==> config.mk <==
export PLATFORM = asap7
export DESIGN_NAME = id_stage_pipelined_flat
export DESIGN_NICKNAME = d
export VERILOG_FILES = /design/src/rtl/id_pkg.sv /design/src/rtl/id_stage_pipelined_if.sv /design/src/rtl/id_hazard_unit.sv /design/src/rtl/id_stage_pipelined.sv /design/src/flat_wrapper.sv
export SDC_FILE = /design/constraint.sdc
export NUM_CORES = 1
export LEC_CHECK = 0
export ABC_AREA = 1
export ABC_CLOCK_PERIOD_IN_PS = 535
export BUFFER_PORTS_ARGS = -buffer_cell BUFx2_ASAP7_75t_R
export CAP_MARGIN = 20
export CORE_ASPECT_RATIO = 1.75
export CORE_MARGIN = 1.5
export CORE_UTILIZATION = 38
export CORNER = WC
export DETAILED_ROUTE_END_ITERATION = 12
export GPL_ROUTABILITY_DRIVEN = 0
export RECOVER_POWER = 50
export SYNTH_ARGS = -nofsm -noshare
export SYNTH_HDL_FRONTEND = slang
export SYNTH_SLANG_ARGS = --single-unit
==> constraint.sdc <==
# times in ps, capacitances in fF
create_clock -name clk -period 535 [get_ports clk]
set_input_delay 26.75 -clock clk [delete_from_list [all_inputs] [get_ports clk]]
set_output_delay 26.75 -clock clk [all_outputs]
set_load 0.5 [all_outputs]
==> src/rtl/id_pkg.sv <==
// Shared definitions for the pipelined decode stage: opcodes, EXE commands,
// instruction field positions and the hazard FSM state type.
package id_pkg;

  typedef enum logic [3:0] {
    OP_NOP   = 4'h0,
    OP_ADD   = 4'h1,
    OP_SUB   = 4'h2,
    OP_AND   = 4'h3,
    OP_OR    = 4'h4,
    OP_ADDI  = 4'h5,
    OP_SUBI  = 4'h6,
    OP_MOVI  = 4'h7,
    OP_LDR   = 4'h8,
    OP_STR   = 4'h9,
    OP_CMP   = 4'hA,
    OP_B     = 4'hB,
    OP_BEQ   = 4'hC,
    OP_BNE   = 4'hD,
    OP_RSV_E = 4'hE,
    OP_RSV_F = 4'hF
  } opcode_e;

  typedef enum logic [3:0] {
    CMD_NOP = 4'd0,
    CMD_ADD = 4'd1,
    CMD_SUB = 4'd2,
    CMD_AND = 4'd3,
    CMD_OR  = 4'd4
  } ex_cmd_e;

  localparam int INSTR_W   = 16;
  localparam int OP_LSB    = 12;
  localparam int RD_LSB    = 8;
  localparam int RA_LSB    = 4;
  localparam int RB_LSB    = 0;
  localparam int FIELD_W   = 4;
  localparam int IMM_W     = 8;
  localparam int OFF_W     = 12;
  localparam int BUB_CNT_W = 2;

  typedef enum logic [1:0] {
    ST_RUN        = 2'd0,
    ST_LU_STALL   = 2'd1,
    ST_FLAG_STALL = 2'd2
  } hz_state_e;

  // Loads and stores reuse the adder for address generation, CMP uses the subtractor.
  function automatic ex_cmd_e alu_cmd(input opcode_e op);
    case (op)
      OP_SUB, OP_SUBI, OP_CMP: return CMD_SUB;
      OP_AND:                  return CMD_AND;
      OP_OR:                   return CMD_OR;
      default:                 return CMD_ADD;
    endcase
  endfunction

endpackage

==> src/rtl/id_stage_pipelined_if.sv <==
// ID/EX boundary bus: ID drives the registered op, EXE returns ready.
interface id_stage_pipelined_if #(
  parameter int DATA_W    = 24,
  parameter int RF_ADDR_W = 4
) ();
  logic                 valid;
  logic                 ready;
  logic [3:0]           cmd;
  logic [DATA_W-1:0]    val1;
  logic [DATA_W-1:0]    val2;
  logic [DATA_W-1:0]    st_data;
  logic [RF_ADDR_W-1:0] dest;
  logic                 wb_en;
  logic                 mem_r;
  logic                 mem_w;
  logic                 sets_flag;

  modport master (
    output valid, cmd, val1, val2, st_data, dest, wb_en, mem_r, mem_w, sets_flag,
    input  ready
  );

  modport slave (
    input  valid, cmd, val1, val2, st_data, dest, wb_en, mem_r, mem_w, sets_flag,
    output ready
  );
endinterface

==> src/rtl/id_hazard_unit.sv <==
// Load-use and flag-hazard interlock for the decode stage; raises stall while
// the instruction in IF/ID must not issue.
module id_hazard_unit
  import id_pkg::*;
#(
  parameter int RF_ADDR_W    = 4,
  parameter int LOAD_BUBBLES = 1
) (
  input  logic                 clk,
  input  logic                 rst,
  input  logic                 if_valid,
  input  logic                 use1,
  input  logic                 use2,
  input  logic [RF_ADDR_W-1:0] src1,
  input  logic [RF_ADDR_W-1:0] src2,
  input  logic                 is_cond_branch,
  input  logic                 ex_valid,
  input  logic                 ex_ready,
  input  logic                 ex_mem_r,
  input  logic                 ex_sets_flag,
  input  logic [RF_ADDR_W-1:0] ex_dest,
  output logic                 stall
);

  hz_state_e            state, state_n;
  logic [BUB_CNT_W-1:0] cnt, cnt_n;
  logic                 lu_hazard;
  logic                 flag_hazard;

  assign lu_hazard = if_valid & ex_valid & ex_mem_r &
                     ((use1 & (src1 == ex_dest)) | (use2 & (src2 == ex_dest)));
  assign flag_hazard = if_valid & is_cond_branch & ex_valid & ex_sets_flag;

  always_ff @(posedge clk or negedge rst) begin
    if (!rst) begin
      state <= ST_RUN;
      cnt   <= '0;
    end else begin
      state <= state_n;
      cnt   <= cnt_n;
    end
  end

  // The detection cycle already emits the first bubble, so it counts against the budget.
  always_comb begin
    state_n = state;
    cnt_n   = cnt;
    stall   = 1'b0;
    case (state)
      ST_RUN: begin
        if (lu_hazard) begin
          stall   = 1'b1;
          cnt_n   = ex_ready ? BUB_CNT_W'(LOAD_BUBBLES - 1) : BUB_CNT_W'(LOAD_BUBBLES);
          state_n = (cnt_n == '0) ? ST_RUN : ST_LU_STALL;
        end else if (flag_hazard) begin
          stall   = 1'b1;
          state_n = ST_FLAG_STALL;
        end
      end
      ST_LU_STALL: begin
        stall = (cnt != '0);
        if (ex_ready && (cnt != '0)) begin
          cnt_n = cnt - 1'b1;
        end
        if (cnt_n == '0) begin
          state_n = ST_RUN;
        end
      end
      ST_FLAG_STALL: begin
        stall   = flag_hazard;
        state_n = flag_hazard ? ST_FLAG_STALL : ST_RUN;
      end
      default: begin
        state_n = ST_RUN;
        cnt_n   = '0;
      end
    endcase
  end

endmodule

==> src/rtl/id_stage_pipelined.sv <==
// Decode stage: decodes the IF/ID instruction, reads the register file, resolves
// branches and feeds a registered ID/EX boundary with valid/ready handshake.
module id_stage_pipelined
  import id_pkg::*;
#(
  parameter int DATA_W       = 24,
  parameter int RF_ADDR_W    = 4,
  parameter int LOAD_BUBBLES = 1,
  parameter int PC_W         = 16
) (
  input  logic                  clk,
  input  logic                  rst,
  input  logic                  if_valid,
  input  logic [INSTR_W-1:0]    if_instr,
  input  logic [PC_W-1:0]       if_pc,
  output logic                  id_ready,
  output logic [RF_ADDR_W-1:0]  rf_src1,
  output logic [RF_ADDR_W-1:0]  rf_src2,
  input  logic [DATA_W-1:0]     rf_val1,
  input  logic [DATA_W-1:0]     rf_val2,
  input  logic                  flag_z,
  output logic                  br_taken,
  output logic [PC_W-1:0]       br_target,
  id_stage_pipelined_if.master  ex,
  output logic                  illegal
);

  opcode_e              op;
  logic [RF_ADDR_W-1:0] f_rd, f_ra, f_rb;
  logic [DATA_W-1:0]    imm_sext;
  logic [PC_W-1:0]      off_sext;

  logic                 use1, use2;
  logic                 d_exe, d_branch, d_cond_br, d_br_cond;
  ex_cmd_e              d_cmd;
  logic [DATA_W-1:0]    d_val1, d_val2, d_st;
  logic [RF_ADDR_W-1:0] d_dest;
  logic                 d_wb, d_mr, d_mw, d_sf, d_ill;

  logic                 stall, advance, issue, load_op;

  logic                 ex_valid_q;
  logic [3:0]           ex_cmd_q;
  logic [DATA_W-1:0]    ex_val1_q, ex_val2_q, ex_st_q;
  logic [RF_ADDR_W-1:0] ex_dest_q;
  logic                 ex_wb_q, ex_mr_q, ex_mw_q, ex_sf_q, illegal_q;

  assign op       = opcode_e'(if_instr[OP_LSB +: FIELD_W]);
  assign f_rd     = RF_ADDR_W'(if_instr[RD_LSB +: FIELD_W]);
  assign f_ra     = RF_ADDR_W'(if_instr[RA_LSB +: FIELD_W]);
  assign f_rb     = RF_ADDR_W'(if_instr[RB_LSB +: FIELD_W]);
  assign imm_sext = {{(DATA_W - IMM_W){if_instr[IMM_W-1]}}, if_instr[IMM_W-1:0]};
  assign off_sext = {{(PC_W - OFF_W){if_instr[OFF_W-1]}}, if_instr[OFF_W-1:0]};

  // Unused read ports park at all-ones so the hazard unit can rely on use1/use2 alone.
  always_comb begin
    rf_src1   = '1;
    rf_src2   = '1;
    use1      = 1'b0;
    use2      = 1'b0;
    d_exe     = 1'b1;
    d_branch  = 1'b0;
    d_cond_br = 1'b0;
    d_br_cond = 1'b0;
    d_cmd     = alu_cmd(op);
    d_val1    = '0;
    d_val2    = '0;
    d_st      = '0;
    d_dest    = '0;
    d_wb      = 1'b0;
    d_mr      = 1'b0;
    d_mw      = 1'b0;
    d_sf      = 1'b0;
    d_ill     = 1'b0;
    case (op)
      OP_ADD, OP_SUB, OP_AND, OP_OR, OP_CMP: begin
        rf_src1 = f_ra;
        rf_src2 = f_rb;
        use1    = 1'b1;
        use2    = 1'b1;
        d_val1  = rf_val1;
        d_val2  = rf_val2;
        d_sf    = (op == OP_CMP);
        d_wb    = (op != OP_CMP);
        d_dest  = (op != OP_CMP) ? f_rd : '0;
      end
      OP_ADDI, OP_SUBI: begin
        rf_src1 = f_rd;
        use1    = 1'b1;
        d_val1  = rf_val1;
        d_val2  = imm_sext;
        d_wb    = 1'b1;
        d_dest  = f_rd;
      end
      OP_MOVI: begin
        d_val2 = imm_sext;
        d_wb   = 1'b1;
        d_dest = f_rd;
      end
      OP_LDR: begin
        rf_src1 = f_ra;
        use1    = 1'b1;
        d_val1  = rf_val1;
        d_mr    = 1'b1;
        d_wb    = 1'b1;
        d_dest  = f_rd;
      end
      OP_STR: begin
        rf_src1 = f_ra;
        rf_src2 = f_rd;
        use1    = 1'b1;
        use2    = 1'b1;
        d_val1  = rf_val1;
        d_st    = rf_val2;
        d_mw    = 1'b1;
      end
      OP_B, OP_BEQ, OP_BNE: begin
        d_exe     = 1'b0;
        d_branch  = 1'b1;
        d_cond_br = (op != OP_B);
        d_br_cond = (op == OP_B) | ((op == OP_BEQ) ? flag_z : ~flag_z);
      end
      OP_RSV_E, OP_RSV_F: begin
        d_cmd = CMD_NOP;
        d_ill = 1'b1;
      end
      default: begin
        d_cmd = CMD_NOP;
      end
    endcase
  end

  id_hazard_unit #(
    .RF_ADDR_W    (RF_ADDR_W),
    .LOAD_BUBBLES (LOAD_BUBBLES)
  ) u_hazard (
    .clk            (clk),
    .rst            (rst),
    .if_valid       (if_valid),
    .use1           (use1),
    .use2           (use2),
    .src1           (rf_src1),
    .src2           (rf_src2),
    .is_cond_branch (d_cond_br),
    .ex_valid       (ex_valid_q),
    .ex_ready       (ex.ready),
    .ex_mem_r       (ex_mr_q),
    .ex_sets_flag   (ex_sf_q),
    .ex_dest        (ex_dest_q),
    .stall          (stall)
  );

  assign advance   = ~ex_valid_q | ex.ready;
  assign issue     = if_valid & ~stall & advance;
  assign load_op   = issue & d_exe;
  assign id_ready  = issue | ~if_valid;
  assign br_taken  = issue & d_branch & d_br_cond;
  assign br_target = if_pc + off_sext;

  // Branches and stalls advance the boundary with an all-zero bubble.
  always_ff @(posedge clk or negedge rst) begin
    if (!rst) begin
      ex_valid_q <= 1'b0;
      ex_cmd_q   <= CMD_NOP;
      ex_val1_q  <= '0;
      ex_val2_q  <= '0;
      ex_st_q    <= '0;
      ex_dest_q  <= '0;
      ex_wb_q    <= 1'b0;
      ex_mr_q    <= 1'b0;
      ex_mw_q    <= 1'b0;
      ex_sf_q    <= 1'b0;
      illegal_q  <= 1'b0;
    end else if (advance) begin
      if (load_op) begin
        ex_valid_q <= 1'b1;
        ex_cmd_q   <= d_cmd;
        ex_val1_q  <= d_val1;
        ex_val2_q  <= d_val2;
        ex_st_q    <= d_st;
        ex_dest_q  <= d_dest;
        ex_wb_q    <= d_wb;
        ex_mr_q    <= d_mr;
        ex_mw_q    <= d_mw;
        ex_sf_q    <= d_sf;
        illegal_q  <= d_ill;
      end else begin
        ex_valid_q <= 1'b0;
        ex_cmd_q   <= CMD_NOP;
        ex_val1_q  <= '0;
        ex_val2_q  <= '0;
        ex_st_q    <= '0;
        ex_dest_q  <= '0;
        ex_wb_q    <= 1'b0;
        ex_mr_q    <= 1'b0;
        ex_mw_q    <= 1'b0;
        ex_sf_q    <= 1'b0;
        illegal_q  <= 1'b0;
      end
    end
  end

  assign ex.valid     = ex_valid_q;
  assign ex.cmd       = ex_cmd_q;
  assign ex.val1      = ex_val1_q;
  assign ex.val2      = ex_val2_q;
  assign ex.st_data   = ex_st_q;
  assign ex.dest      = ex_dest_q;
  assign ex.wb_en     = ex_wb_q;
  assign ex.mem_r     = ex_mr_q;
  assign ex.mem_w     = ex_mw_q;
  assign ex.sets_flag = ex_sf_q;
  assign illegal      = illegal_q;

endmodule

==> src/flat_wrapper.sv <==
// flat-port wrapper written by rule: the top's interface ports become plain ports
module id_stage_pipelined_flat import id_pkg::*;
#(
  parameter int DATA_W       = 24,
  parameter int RF_ADDR_W    = 4,
  parameter int LOAD_BUBBLES = 1,
  parameter int PC_W         = 16
)
  (clk, rst, if_valid, if_instr, if_pc, id_ready, rf_src1, rf_src2, rf_val1, rf_val2, flag_z, br_taken, br_target, illegal, ex_valid, ex_cmd, ex_val1, ex_val2, ex_st_data, ex_dest, ex_wb_en, ex_mem_r, ex_mem_w, ex_sets_flag, ex_ready);
  id_stage_pipelined_if #(.DATA_W(DATA_W), .RF_ADDR_W(RF_ADDR_W)) ex_i ();
  input  logic clk;
  input  logic rst;
  input  logic if_valid;
  input  logic [INSTR_W-1:0] if_instr;
  input  logic [PC_W-1:0] if_pc;
  output logic id_ready;
  output logic [RF_ADDR_W-1:0] rf_src1;
  output logic [RF_ADDR_W-1:0] rf_src2;
  input  logic [DATA_W-1:0] rf_val1;
  input  logic [DATA_W-1:0] rf_val2;
  input  logic flag_z;
  output logic br_taken;
  output logic [PC_W-1:0] br_target;
  output logic illegal;
  output wire logic [$bits(ex_i.valid)-1:0] ex_valid;
  output wire logic [$bits(ex_i.cmd)-1:0] ex_cmd;
  output wire logic [$bits(ex_i.val1)-1:0] ex_val1;
  output wire logic [$bits(ex_i.val2)-1:0] ex_val2;
  output wire logic [$bits(ex_i.st_data)-1:0] ex_st_data;
  output wire logic [$bits(ex_i.dest)-1:0] ex_dest;
  output wire logic [$bits(ex_i.wb_en)-1:0] ex_wb_en;
  output wire logic [$bits(ex_i.mem_r)-1:0] ex_mem_r;
  output wire logic [$bits(ex_i.mem_w)-1:0] ex_mem_w;
  output wire logic [$bits(ex_i.sets_flag)-1:0] ex_sets_flag;
  input wire logic [$bits(ex_i.ready)-1:0] ex_ready;
  assign ex_valid = ex_i.valid;
  assign ex_cmd = ex_i.cmd;
  assign ex_val1 = ex_i.val1;
  assign ex_val2 = ex_i.val2;
  assign ex_st_data = ex_i.st_data;
  assign ex_dest = ex_i.dest;
  assign ex_wb_en = ex_i.wb_en;
  assign ex_mem_r = ex_i.mem_r;
  assign ex_mem_w = ex_i.mem_w;
  assign ex_sets_flag = ex_i.sets_flag;
  assign ex_i.ready = ex_ready;
  id_stage_pipelined #(.DATA_W(DATA_W), .RF_ADDR_W(RF_ADDR_W), .LOAD_BUBBLES(LOAD_BUBBLES), .PC_W(PC_W)) u_core (.clk(clk), .rst(rst), .if_valid(if_valid), .if_instr(if_instr), .if_pc(if_pc), .id_ready(id_ready), .rf_src1(rf_src1), .rf_src2(rf_src2), .rf_val1(rf_val1), .rf_val2(rf_val2), .flag_z(flag_z), .br_taken(br_taken), .br_target(br_target), .ex(ex_i), .illegal(illegal));
endmodule
After elaboration in Yosys (flattened, before gate mapping) --
Index checks and enable logic that the tools add are counted.
Word-level totals: register bits after elaboration 90, bits in latches 0, RAM bits 0, ROM bits 0, input port bits 85, output and inout port bits 112, word-level logic and storage cells 125, memories 0
Cells by class: add/sub/neg operators 2, multipliers 0, div/mod/pow operators 0, magnitude comparators 0, equal/unequal tests 24, shifts and indexed selects 0, mux-type cells 46, bitwise logic cells 22, reduce and logical (&&, ||, !) cells 18
Operators with widths (number):
- two-way mux 24 bit | 5
- case mux 24 bit (2 select lines) | 1
- == test 4 bit, second input constant | 8
- case mux 4 bit (2 select lines) | 3
- two-way mux 1 bit | 21
- adder 16 bit | 1
- == test 4 x 3 -> 1 bit, second input constant | 4
- two-way mux 2 bit | 7
- AND 1 bit | 13
- OR reduction 13 bit | 1
- case mux 2 bit (3 select lines) | 2
- case mux 3 bit (3 select lines) | 1
- OR reduction 3 bit | 3
- OR reduction 9 bit | 1
- == test 4 x 2 -> 1 bit, second input constant | 2
- == test 4 bit | 2
- two-way mux 4 bit | 2
- inequality test 4 bit, second input constant | 2
- OR reduction 7 bit | 1
- logical NOT 2 bit | 3
- two-way mux 3 bit | 2
- OR reduction 6 bit | 1
- NOT 1 bit | 5
- OR reduction 5 bit | 1
- 14 further kinds | 20

Depth between registers and ports, before layout --
Gate-level depths: netlist (run 1).
depth in word-level cells 14, gate-level depth with buffers 19, gate-level depth less buffers 17

Hierarchy --
From an unflattened synthesis (run 1), not the netlist that was laid out.
Unflattened totals: cell total of the unflattened synthesis 683, area, all modules 91.679 um^2
Modules (own cells, without submodules):
- id_stage_pipelined | instances 1, cells each 619, area an instance 83.675 um^2, sequential area each 32.222 um^2
- id_hazard_unit | instances 1, cells each 64, area an instance 8.004 um^2, sequential area each 1.516 um^2

Least setup slack after synthesis (run 1) --
No wires, ideal clock.
path type input -> output, start in if_instr[0], end out br_target[14], arrival time 554.6 ps, data required time 508.2 ps, path slack -46.3 ps, stages on the path 15, path buffers 0, path through AND2x2 FAx1 INVx1 AO21x1 AO22x1 FAx1 INVx1 FAx1 NOR2x1 OA21x2 AO221x1 AOI21x1 NOR2x1 AO21x1 XOR2x2
On the way: longest elaborated chain between the ends 1
Ends and longest elaborated chain:
- start: declaration | RTL line flat_wrapper.sv:14 | input logic [INSTR_W-1:0] if_instr;
- adder 16 bit | RTL line id_stage_pipelined.sv:158 | assign br_target = if_pc + off_sext;
- end: declaration | RTL line flat_wrapper.sv:23 | output logic [PC_W-1:0] br_target;
Every way passes these cells.

Worst setup path after layout (run 1) --
start in if_pc[0], end out br_target[14]
On the way: longest elaborated chain between the ends 1
Ends and longest elaborated chain:
- start: declaration | RTL line flat_wrapper.sv:15 | input logic [PC_W-1:0] if_pc;
- adder 16 bit | RTL line id_stage_pipelined.sv:158
Every way passes these cells.

==> summary.txt, run 1 <==
Outcome
  • Status: finished with violations
  • Violated checks: slew limit, setup timing

Route
  • Final WL: approximately 2.5 mm
  • Detail Route Antenna Nets: 0
  • Drt wl/cell: roughly 1.8 um
  • Post-route DRC: 0
  • Drt first-iter violations: 64
  • Vias per std cell: 5.609
  • DR vias: about 7.7k
  • First-pass DRT Iterations: 4

Synth
  • Gate Count Post-Synth: just over 700
  • Yosys warnings: 1
  • Post-synth cell types: 37
  • Leading area contributor after synthesis: DFFASRHQNx1
  • Register bit total from synthesis: roughly 90
  • Post-synthesis adder-cell area fraction: 1.035%
  • Seq/Total Area, Yosys: between 30% and 40%
  • Post-synthesis compound-gate area fraction: between 20% and 30%
  • Simple logic cell fraction of the synthesized area: 25.70%
  • Post-Syn Area per Cell: about 0.13 um^2
  • XOR/XNOR Fraction of Synth Area: 4.378%
  • Largest family of logic cells by synthesized area: simple AND/OR/NAND/NOR gates
  • Synth top area share: between 30% and 40%
  • Area contributors post-synth: DFFASRHQNx1 37%, NAND2x1 17%, OAI21x1 13%
  • Synthesized cell area: a little over 90 um^2

Setup path
  • Crit-path max FO: 2
  • Setup crit start kind: input port
  • FF-to-FF setup slack: between 30 and 40 ps
  • CP Capture Type: primary output
  • CP Cell Sequence: BUFx12f, AND2x4, FAx1, INVx1, AO21x1, AO22x2, FAx1, INVx1, FAx1, NOR2x1, OA21x2, AO221x1, AOI21x1, NOR2x1, AO21x1, XOR2x2, BUFx3
  • Most used cell, CP: FAx1
  • Slowest CP cell: AO221x1
  • Critical path class: input port to primary output
  • Critical Path AT: about 600 ps
  • CP max stage delay: around 53 ps
  • Worst Path Required: ~510 ps

Clocking
  • H-tree depth: 3
  • Worst-case clock buffer depth: 2
  • Worst skew pair latency: between 90 and 100 ps
  • Inserted Clock Buffers: 9
  • Clk slew on worst S/H paths: between 40 and 50 ps
  • CTS tree: done
  • CTS Root Cell: BUFx4
  • CTS Sinks: 89

Power and ir drop
  • Total power: approximately 0.38 mW
  • Maximum VDD drop: about 0.95 mV
  • LEAKAGE: roughly 1500 nW
  • PD cells: between 2000 and 3000 nW/um^2

Place
  • Pre-CTS setup slack: -114.0 ps
  • Area after DPL: between 100 and 150 um^2
  • Post-DP HPWL: about 1.9 mm
  • Port bufs: between 150 and 200

Finish
  • Most frequent cells in the layout: 395 x BUFx2, 170 x NAND2x1, 132 x INVx1, 103 x OAI21x1
  • Area grow syn2layout: 44.34%
  • Most common cell after layout, fill and taps aside: BUFx2
  • Design area: 132.2 um^2
  • Final net count: ~1.3k
  • Share of post-route cells with drive strength above 1: 46.01%
  • ANT cells: 0
  • Final core utilization: between 50% and 60%
  • Fillcell total: 1377

GRT
  • Vias in the first global route: about 7.5k
  • GRT Residual Overflow: 0
  • Total track usage: 8.883%
  • Global-route wire length before repair: slightly below 4 mm
  • Largest net degree at the start of global routing: roughly 60

Timing
  • Worst Tran Pin Value: between 300 and 400 ps
  • Max Slew Vio Count: 52
  • Max Clock Skew: between 7 and 8 ps
  • Hold slack: between 5 and 6 ps
  • Final setup viols: 6
  • Final Critical Period: ~630 ps
  • Maximum operating frequency: between 1500 and 2000 MHz
  • Final Hold Viols: 0
  • Final worst slack: -94.50 ps
  • Slew headroom: -13.76%
  • Tcrit/Tclk final: 117.7%
  • Unrepaired setup endpoints after global routing: yes

Floorplan
  • Initial Utilization: 38.59%
  • Die height: between 20 and 25 um
  • IO Pins: around 200
  • Die ar.: around 350 um^2
  • Core Area: about 240 um^2
  • Die width: about 15 um
  • Core Rows: 75

Flow run
  • Max_cap viols: 0

Min path
  • HP Class: input port to flop
==> critical path: cells and delay by family <==
| kind | cells | cell delay [ps] |
|---|---|---|
| XOR/XNOR | 1 | 49 |
| AND/OR/NAND/NOR | 3 | 77 |
| adder cells (fa/ha/maj) | 3 | 113 |
| AO/OA/AOI/OAI | 6 | 236 |
| buffers and inverters | 4 | 99 |
==> metrics by stage <==
| stage | std cells | TNS [ps] |
|---|---|---|
| global placement | 1196 | -7103 |
| floorplan | 798 | -1431 |
| detailed placement | 1196 | -7549 |
| global route | 1367 | -523.1 |
| finish | 1367 | -378.3 |
| CTS | 1342 | -368.2 |
==> flip-flops by register name, summed over array words and instances (netlist names) <==
signal	flops
u_core.ex.valid	1
u_core.ex.mem_w	1
u_core.ex.val1	24
u_core.ex.st_data	24
u_core.u_hazard.cnt	2
u_core.ex.dest	4
u_core.ex.val2	24
u_core.illegal	1
u_core.ex.sets_flag	1
u_core.u_hazard.state	2
u_core.ex.cmd	3
u_core.ex.wb_en	1
u_core.ex.mem_r	1
==> synthesized netlist by cell type <==
master       number
NAND3x2           1
INVx4             1
AO22x1            1
AO221x1           1
NOR2x2            3
MAJx2             1
NAND2x2          11
OAI22x1           1
AOI21x1          14
OAI21x1         103
INVx3             3
INVx2             2
AO21x1            9
AOI22x1           7
AND2x2           15
NAND2x1         173
FAx1              4
OA211x2           1
TIELOx1           1
AND3x1            5
XNOR2x2           5
BUFx2            18
NOR2x1           26
NAND3x1           7
TIEHIx1           1
NOR3x2            1
OA21x2           25
INVx1           138
BUFx6f            6
OR2x2             3
AND4x1            2
NOR3x1            1
OA22x2            1
DFFASRHQNx1      89
BUFx12f           6
BUFx3             4
XOR2x2           20
==> where the power goes <==
part	internal, mW	total (mW)	switching [mW]
combinational	0.0800	0.167	0.0857
sequential	0.108	0.112	0.00450
clock	0.0399	0.0960	0.0561
==> worst paths after layout <==
| kind | start | endpoint | depth (start not counted) |
|---|---|---|---|
| worst min-delay path | if_instr[12] | u_core.ex.cmd[0] | 5 |
| worst max register to register | u_core.ex.dest[1] | u_core.ex.val1[13] | 11 |
| max in group asynchronous | rst | u_core.ex.val1[6] | 4 |
| worst min register to register | u_core.u_hazard.cnt[1] | u_core.u_hazard.cnt[1] | 1 |
| worst max-delay path | if_pc[0] | br_target[14] | 17 |
| min in group asynchronous | rst | u_core.ex.st_data[22] | 4 |
==> what timing repair did <==
| item | in CTS | in global routing |
|---|---|---|
| hold buffers | 123 | 11 |
| pin swaps | 21 | 28 |
| endpoints found under the setup margin | 7 | 44 |
| setup buffers | 8 | 15 |
| endpoints found under the hold margin | 129 | 10 |
==> area by class of cell <==
class | count | area, um^2 | area share, %
repair buffers | 437 | 34.03 | 25.74
tie cells | 90 | 3.937 | 2.978
multi-input cells | 441 | 47.68 | 36.07
well taps | 150 | 4.374 | 3.309
flip-flops and latches | 89 | 33.74 | 25.52
clock buffers | 11 | 1.327 | 1.004
clock inverters | 5 | 0.4374 | 0.3309
inverters | 144 | 6.663 | 5.041
==> cells by family after synthesis <==
kind of cell,count (synthesis)
simple gates,248
buf+inv,178
compound gates,163
flops,89
xor+xnor,25
fa+ha+maj,5
other cells,2
==> layer usage <==
metal,global-route usage [%],part of all wire [%],routed length [um]
M5,3.039,4.4,110
M3,20.43,55,1374
M6,0,0,0
M4,3.573,8.8,219
M2,15.87,32,785
M7,0,0,0
Note: power is estimated with default switching activity, not from simulation.
==> run 2, diff against run 1 <==
--- a/config.mk
+++ b/config.mk
@@ -10,12 +10,11 @@
 export BUFFER_PORTS_ARGS = -buffer_cell BUFx2_ASAP7_75t_R
 export CAP_MARGIN = 20
 export CORE_ASPECT_RATIO = 1.75
-export CORE_MARGIN = 1.5
 export CORE_UTILIZATION = 38
 export CORNER = WC
 export DETAILED_ROUTE_END_ITERATION = 12
-export GPL_ROUTABILITY_DRIVEN = 0
 export RECOVER_POWER = 50
+export REMOVE_ABC_BUFFERS = 1
 export SYNTH_ARGS = -nofsm -noshare
 export SYNTH_HDL_FRONTEND = slang
 export SYNTH_SLANG_ARGS = --single-unit
==> summary.txt, run 2 (synthesis gave the netlist of run 1 again) <==
GRT
  • GRT Residual Overflow: 0 (unchanged)
  • Vias in the first global route: 7719 (+2.8%)
  • Total track usage: 9.515% (+0.63 points)
  • Global-route wire length before repair: 3.730 mm (-3.0%)
  • Largest net degree at the start of global routing: 59 (-3.3%)

Floorplan
  • Core Rows: 75 (unchanged)
  • Die width: 13.73 um (-6.8%)
  • Die height: 22.54 um (-4.2%)
  • Initial Utilization: 38.77% (+0.18 points)
  • IO Pins: 197 (unchanged)
  • Die ar.: 309.5 um^2 (-11%)
  • Core Area: 236.2 um^2 (-0.46%)

Finish
  • Final net count: 1305 (+0.31%)
  • Final core utilization: 56.29% (+0.59 points)
  • ANT cells: 0 (unchanged)
  • Most common cell after layout, fill and taps aside: BUFx2
  • Most frequent cells in the layout: 388 x BUFx2, 169 x NAND2x1, 132 x INVx1, 103 x OAI21x1
  • Area grow syn2layout: 45.18%
  • Share of post-route cells with drive strength above 1: 46.06% (about the same)

Clocking
  • Clk slew on worst S/H paths: 38 ps (-6 ps)
  • CTS Sinks: 89 (unchanged)
  • H-tree depth: 3 (unchanged)
  • Inserted Clock Buffers: 9 (unchanged)
  • Worst skew pair latency: 99 ps (about the same)
  • Worst-case clock buffer depth: 2 (unchanged)
  • CTS tree: done
  • CTS Root Cell: BUFx4

Setup path
  • Setup crit start kind: input port
  • Worst Path Required: 508 ps (about the same)
  • Critical Path AT: 611 ps (+8 ps)
  • CP Cell Sequence: BUFx12f, AND2x4, FAx1, INVx1, AO21x1, AO22x2, FAx1, INVx1, BUFx3, AO21x1, AOI21x1, OAI21x1, AND3x1, NOR2x1, NOR2x1, AO21x1, AND3x1, NOR2x1, XOR2x2, BUFx3
  • CP Capture Type: primary output
  • Crit-path max FO: 2 (unchanged)
  • CP max stage delay: 42 ps (-10 ps)
  • Slowest CP cell: AO22x2
  • Critical path class: input port to primary output

Route
  • Detail Route Antenna Nets: 0 (unchanged)
  • DR vias: 7630 (-0.48%)
  • Post-route DRC: 0 (unchanged)
  • First-pass DRT Iterations: 4 (unchanged)
  • Drt first-iter violations: 61 (-4.7%)
  • WL M2: 751 um (-4.3%)
  • M4 wire len: 174 um (-21%)
  • M3 Routed Length: 1.316 mm (-4.2%)
  • Vias per std cell: 5.577 (-0.56%)
  • Final WL: 2.332 mm (-6.3%)
  • Drt wl/cell: 1.705 um (-6.4%)

Timing
  • Final Critical Period: 637.5 ps (+8.009 ps)
  • Maximum operating frequency: 1569 MHz (-1.3%)
  • Slew headroom: -17.31% (-3.6 points)
  • Final setup viols: 6 (unchanged)
  • Final worst slack: -102.5 ps (-8.009 ps)
  • Setup TNS: -394.1 ps (-15.81 ps)
  • Worst Tran Pin Value: 375.4 ps (+11.37 ps)
  • Max Clock Skew: 6.951 ps (-0.5996 ps)
  • Tcrit/Tclk final: 119.2% (+1.5 points)
  • Unrepaired setup endpoints after global routing: yes
  • Final Hold Viols: 0 (unchanged)
  • Hold slack: 6.393 ps (+0.9071 ps)
  • Max Slew Vio Count: 53 (+1.9%)

Place
  • Port bufs: 195 (unchanged)
  • Pre-CTS setup slack: -129.5 ps (-15.46 ps)
  • Gpl congestion: approximately 0.55
  • Post-DP HPWL: 1.730 mm (-9.0%)

Min path
  • HP Class: input port to flop

Outcome
  • Violated checks: slew limit, setup timing
  • Status: finished with violations

Flow run
  • Max_cap viols: 0 (unchanged)

Power and ir drop
  • Maximum VDD drop: 0.9346 mV (-1.2%)
  • LEAKAGE: 1471 nW (+1.2%)
  • PD cells: 2790 nW/um^2 (-1.7%)
  • Total power: 0.3710 mW (-1.2%)
-- run 2: routing by layer --
layer | part of all wire, % | GRT usage, % | vias up
M4 | 7.5 | 3.157 | 92
M1 | - | - | 3059
M7 | 0 | 0 | -
M5 | 3.9 | 3.097 | 0
M3 | 56 | 22.53 | 373
M6 | 0 | 0 | 0
M2 | 32 | 17.04 | 4106
-- run 2: critical path, delay by kind of cell --
kind                       cells  cell delay, ps
AOI/OAI and AO/OA              6             197
xor gates and xnor gates       1              41
adders and majority gates      2              61
buffers and inverters          5             135
and+or+nand+nor                6             147
-- run 2: final cells by class --
cell class	instances	area, um^2
multi-input combinational	442	47.87
inverter	144	6.634
timing repair buffer	440	34.92
clock buffer	11	1.327
fill	1365	103.2
tap	150	4.374
sequential	89	33.74
clock inverter	2	0.1604
tie	90	3.937
-- run 2: worst paths after layout --
path,start,end,slack (ps),cells past startpoint
worst min register to register,u_core.u_hazard.cnt[1],u_core.u_hazard.cnt[1],87,1
min in group asynchronous,rst,u_core.ex.val2[16],57,4
max in group asynchronous,rst,u_core.ex.st_data[17],363,4
worst max register to register,u_core.u_hazard.state[1],u_core.ex.val1[12],31,12
worst min-delay path,rf_val2[7],u_core.ex.val2[7],6,5
worst max-delay path,if_instr[0],br_target[15],-103,20
-- run 2: repair_timing --
action / CTS / global route
hold buffers: 122 / 10
endpoints found under the setup margin: 92 / 93
setup buffers: 20 / 11
cloned: 0 / 1
pin swaps: 33 / 43
endpoints found under the hold margin: 134 / 12
-- run 2: stage by stage --
| stage | cell area [um^2] | instances |
|---|---|---|
| 3_3_place_gp | 117.0 | 1194 |
| 3_5_place_dp | 117.0 | 1194 |
| 4_1_cts | 130.1 | 1347 |
| 5_1_grt | 133.0 | 1368 |
| 6_report | 133.0 | 1368 |
| 2_1_floorplan | 91.31 | 764 |
-- run 2: where the power goes --
part	total [mW]	internal, mW	switching (mW)	leakage (nW)
registers	0.113	0.108	0.00441	170
clock network	0.0890	0.0373	0.0516	25.8
logic	0.170	0.0826	0.0857	1270
total	0.371	0.228	0.142	1470
==> run 3, diff against run 2 <==
--- a/config.mk
+++ b/config.mk
@@ -5,7 +5,6 @@
 export SDC_FILE = /design/constraint.sdc
 export NUM_CORES = 1
 export LEC_CHECK = 0
-export ABC_AREA = 1
 export ABC_CLOCK_PERIOD_IN_PS = 535
 export BUFFER_PORTS_ARGS = -buffer_cell BUFx2_ASAP7_75t_R
 export CAP_MARGIN = 20
@@ -15,6 +14,7 @@
 export DETAILED_ROUTE_END_ITERATION = 12
 export RECOVER_POWER = 50
 export REMOVE_ABC_BUFFERS = 1
+export SETUP_SLACK_MARGIN = 5.0
 export SYNTH_ARGS = -nofsm -noshare
 export SYNTH_HDL_FRONTEND = slang
 export SYNTH_SLANG_ARGS = --single-unit
==> summary.txt, run 3 <==
Clocking
  • Worst skew pair latency: 97 ps (-2 ps)
  • Inserted Clock Buffers: 9 (unchanged)
  • CTS Root Cell: BUFx4
  • CTS tree: done
  • H-tree depth: 3 (unchanged)
  • Worst-case clock buffer depth: 2 (unchanged)
  • CTS Sinks: 89 (unchanged)
  • Clk slew on worst S/H paths: 42 ps (+4 ps)

GRT
  • Total track usage: 9.605% (+0.090 points)
  • Largest net degree at the start of global routing: 46 (-22%)
  • GRT Residual Overflow: 0 (unchanged)
  • Vias in the first global route: 7047 (-8.7%)
  • Global-route wire length before repair: 3.505 mm (-6.0%)

Setup path
  • Critical path class: input port to primary output
  • Setup crit start kind: input port
  • Reg2reg path depth: 8 (-4)
  • CP Capture Type: primary output
  • Most used cell, CP: MAJx2
  • Crit-path max FO: 6 (+4)
  • Worst Path Required: 508 ps (about the same)
  • CP max stage delay: 62 ps (+20 ps)
  • CP Cell Sequence: BUFx12f, AND2x4, FAx1, INVx1, MAJx2, MAJx2, FAx1, INVx1, BUFx2, MAJx2, MAJx2, AO221x1, AO31x2, OR4x1, AOI211x1, OA211x2, BUFx2
  • Slowest CP cell: OR4x1
  • Critical Path AT: 639 ps (+28 ps)

Route
  • Vias per std cell: 6.326 (+13%)
  • First-pass DRT Iterations: 4 (unchanged)
  • Drt first-iter violations: 150 (+150%)
  • Post-route DRC: 0 (unchanged)
  • DR vias: 7325 (-4.0%)
  • Detail Route Antenna Nets: 0 (unchanged)
  • Drt wl/cell: 2.049 um (+20%)
  • Final WL: 2.373 mm (+1.8%)

Timing
  • Tcrit/Tclk final: 124.4% (+5.2 points)
  • Setup TNS: -772.1 ps (-377.9 ps)
  • Maximum operating frequency: 1503 MHz (-4.2%)
  • Final Critical Period: 665.5 ps (+28.04 ps)
  • Max Clock Skew: 6.367 ps (-0.5841 ps)
  • Final Hold Viols: 0 (unchanged)
  • Max Slew Vio Count: 0 (-100%)
  • Unrepaired setup endpoints after global routing: yes
  • Final worst slack: -130.5 ps (-28.04 ps)
  • Hold slack: 7.711 ps (+1.318 ps)
  • Slew headroom: 16.23% (+34 points)
  • Worst Tran Pin Value: 268.1 ps (-107.3 ps)
  • Final setup viols: 10 (+4)

Synth
  • Synth top area share: 39.60% (+2.8 points)
  • Post-synth cell types: 39 (+5.4%)
  • Yosys warnings: 1 (unchanged)
  • Register bit total from synthesis: 89 (unchanged)
  • Asr flop ratio synth: 100.0% (unchanged)
  • Area contributors post-synth: DFFASRHQNx1 40%, AO32x1 12%, BUFx3 8.6%
  • Leading area contributor after synthesis: DFFASRHQNx1
  • Synthesized cell area: 85.19 um^2 (-7.0%)
  • Post-Syn Area per Cell: 0.1354 um^2 (+5.0%)
  • Gate Count Post-Synth: 629 (-11%)
  • Synth Flop Type: DFFASRHQNx1
  • Commonest cells post-synth: 106 x INVx1, 89 x DFFASRHQNx1, 88 x AO32x1
  • Cell with the most instances after synthesis: INVx1
  • Seq/Total Area, Yosys: 39.60% (+2.8 points)

Finish
  • FF/Latch Area: 33.74 um^2 (unchanged)
  • ANT cells: 0 (unchanged)
  • Fillcell total: 1223 (-10%)
  • Final net count: 1097 (-16%)
  • Most common cell after layout, fill and taps aside: BUFx2
  • Final non-filler cell total: 1158 (-15%)
  • Final core utilization: 51.27% (-5.0 points)
  • Design area: 114.0 um^2 (-14%)
  • Most frequent cells in the layout: 383 x BUFx2, 106 x INVx1, 89 x DFFASRHQNx1, 89 x TIEHIx1, 88 x AO32x1
  • Multi-input logic area: 34.72 um^2 (-27%)
  • Area grow syn2layout: 33.87%
  • Share of post-route cells with drive strength above 1: 48.81% (+2.8 points)

Power and ir drop
  • Clock share of power: 29.6% (+5.6 points)
  • PD cells: 2833 nW/um^2 (+1.5%)
  • P_int: 0.2102 mW (-7.7%)
  • Register share of total power: 33.3% (+3.0 points)
  • Logic pwr share: 37.1% (-8.6 points)
  • Switch Pwr: 0.1117 mW (-21%)
  • Sw frac: 34.57% (-3.6 points)
  • LEAKAGE: 1193 nW (-19%)
  • Maximum VDD drop: 1.228 mV (+31%)
  • Total power: 0.3231 mW (-13%)

Floorplan
  • Die ar.: 290.4 um^2 (-6.2%)
  • Core Rows: 73 (-2.7%)
  • Core Area: 222.4 um^2 (-5.8%)
  • Die height: 21.81 um (-3.2%)
  • IO Pins: 197 (unchanged)
  • Die width: 13.32 um (-3.0%)
  • Initial Utilization: 38.30% (-0.47 points)

Place
  • Port bufs: 195 (unchanged)
  • Cell total after placement: 1008 (-16%)
  • Area after DPL: 102.0 um^2 (-13%)
  • Pre-CTS setup slack: -165.8 ps (-36.27 ps)
  • Gpl congestion: 0.5563 (+1.7%)
  • Post-DP HPWL: 1.746 mm (+0.96%)

Outcome
  • Violated checks: setup timing
  • Status: finished with violations

Min path
  • HP Class: input port to flop
  • Hold Path Depth: 4 (-1)

Flow run
  • Max_cap viols: 0 (unchanged)
-- run 3: cell types whose count changed after synthesis, sizes merged, moves of 13 or more --
cell / previous run / this run
BUF: 34 / 130
OAI21: 103 / 2
XOR2: 20 / 7
OR4: 0 / 22
OA21: 25 / 8
XNOR2: 5 / 20
AO21: 9 / 30
NOR2: 29 / 12
AO32: 0 / 88
INV: 144 / 106
AND4: 2 / 18
NAND2: 184 / 5
-- run 3: metal layers --
metal	wire, um	track usage, %	vias up
M5	139	4.076	0
M7	0	0	-
M1	-	-	2789
M4	156	2.696	143
M6	0	0	0
M2	715	16.42	3987
M3	1361	23.05	406
-- run 3: final timing paths --
path	slack [ps]	endpoint	start
min in group asynchronous	39	u_core.u_hazard.state[1]	rst
max in group asynchronous	293	u_core.ex.st_data[17]	rst
worst min register to register	88	u_core.u_hazard.cnt[1]	u_core.u_hazard.cnt[1]
worst min-delay path	8	u_core.ex.st_data[0]	rf_val2[0]
worst max-delay path	-131	br_target[15]	if_pc[0]
worst max register to register	10	u_core.ex.val1[20]	u_core.ex.dest[0]
-- run 3: area by class of cell --
type                            instances  area share (%)
Sequential cell                        89           29.58
Inverter                              106           4.065
Timing Repair Buffer                  409           27.19
Tap cell                              146           3.733
Tie cell                               90           3.452
Multi-Input combinational cell        303           30.44
Clock buffer                           12           1.291
Clock inverter                          3          0.2429
-- run 3: what timing repair did --
item / 4_1_cts / 5_1_grt
gates resized for setup: 15 / 1
setup buffers: 7 / 2
cloned: 0 / 1
pin swaps: 22 / 17
setup endpoints to repair: 11 / 18
hold buffers: 107 / 18
hold endpoints to repair: 136 / 18
-- run 3: worst max-delay path, delay by kind of cell --
family                   cells  cell delay [ps]
AND/OR/NAND/NOR              2               90
buffers and inverters        5              135
AO/OA/AOI/OAI                4              157
adder cells (fa/ha/maj)      6              228
-- run 3: kinds of logic (layout without fill, tap and decap cells) --
kind of cell,count (synthesis),in the layout,share of synthesized area [%]
flops,89,89,39.60
buf+inv,236,530,19.77
fa+ha+maj,12,12,2.191
compound gates,151,151,20.31
simple gates,112,113,12.85
xor+xnor,27,27,5.169
other cells,2,90,0.1027
-- run 3: power groups by stage --
stage	clock (mW)	sequential (mW)	combinational, mW
2_1_floorplan	0	0.110	0.0541
3_3_place_gp	0	0.111	0.105
3_5_place_dp	0	0.111	0.106
4_1_cts	0.0969	0.108	0.118
5_1_grt	0.102	0.108	0.126
6_report	0.0956	0.108	0.120
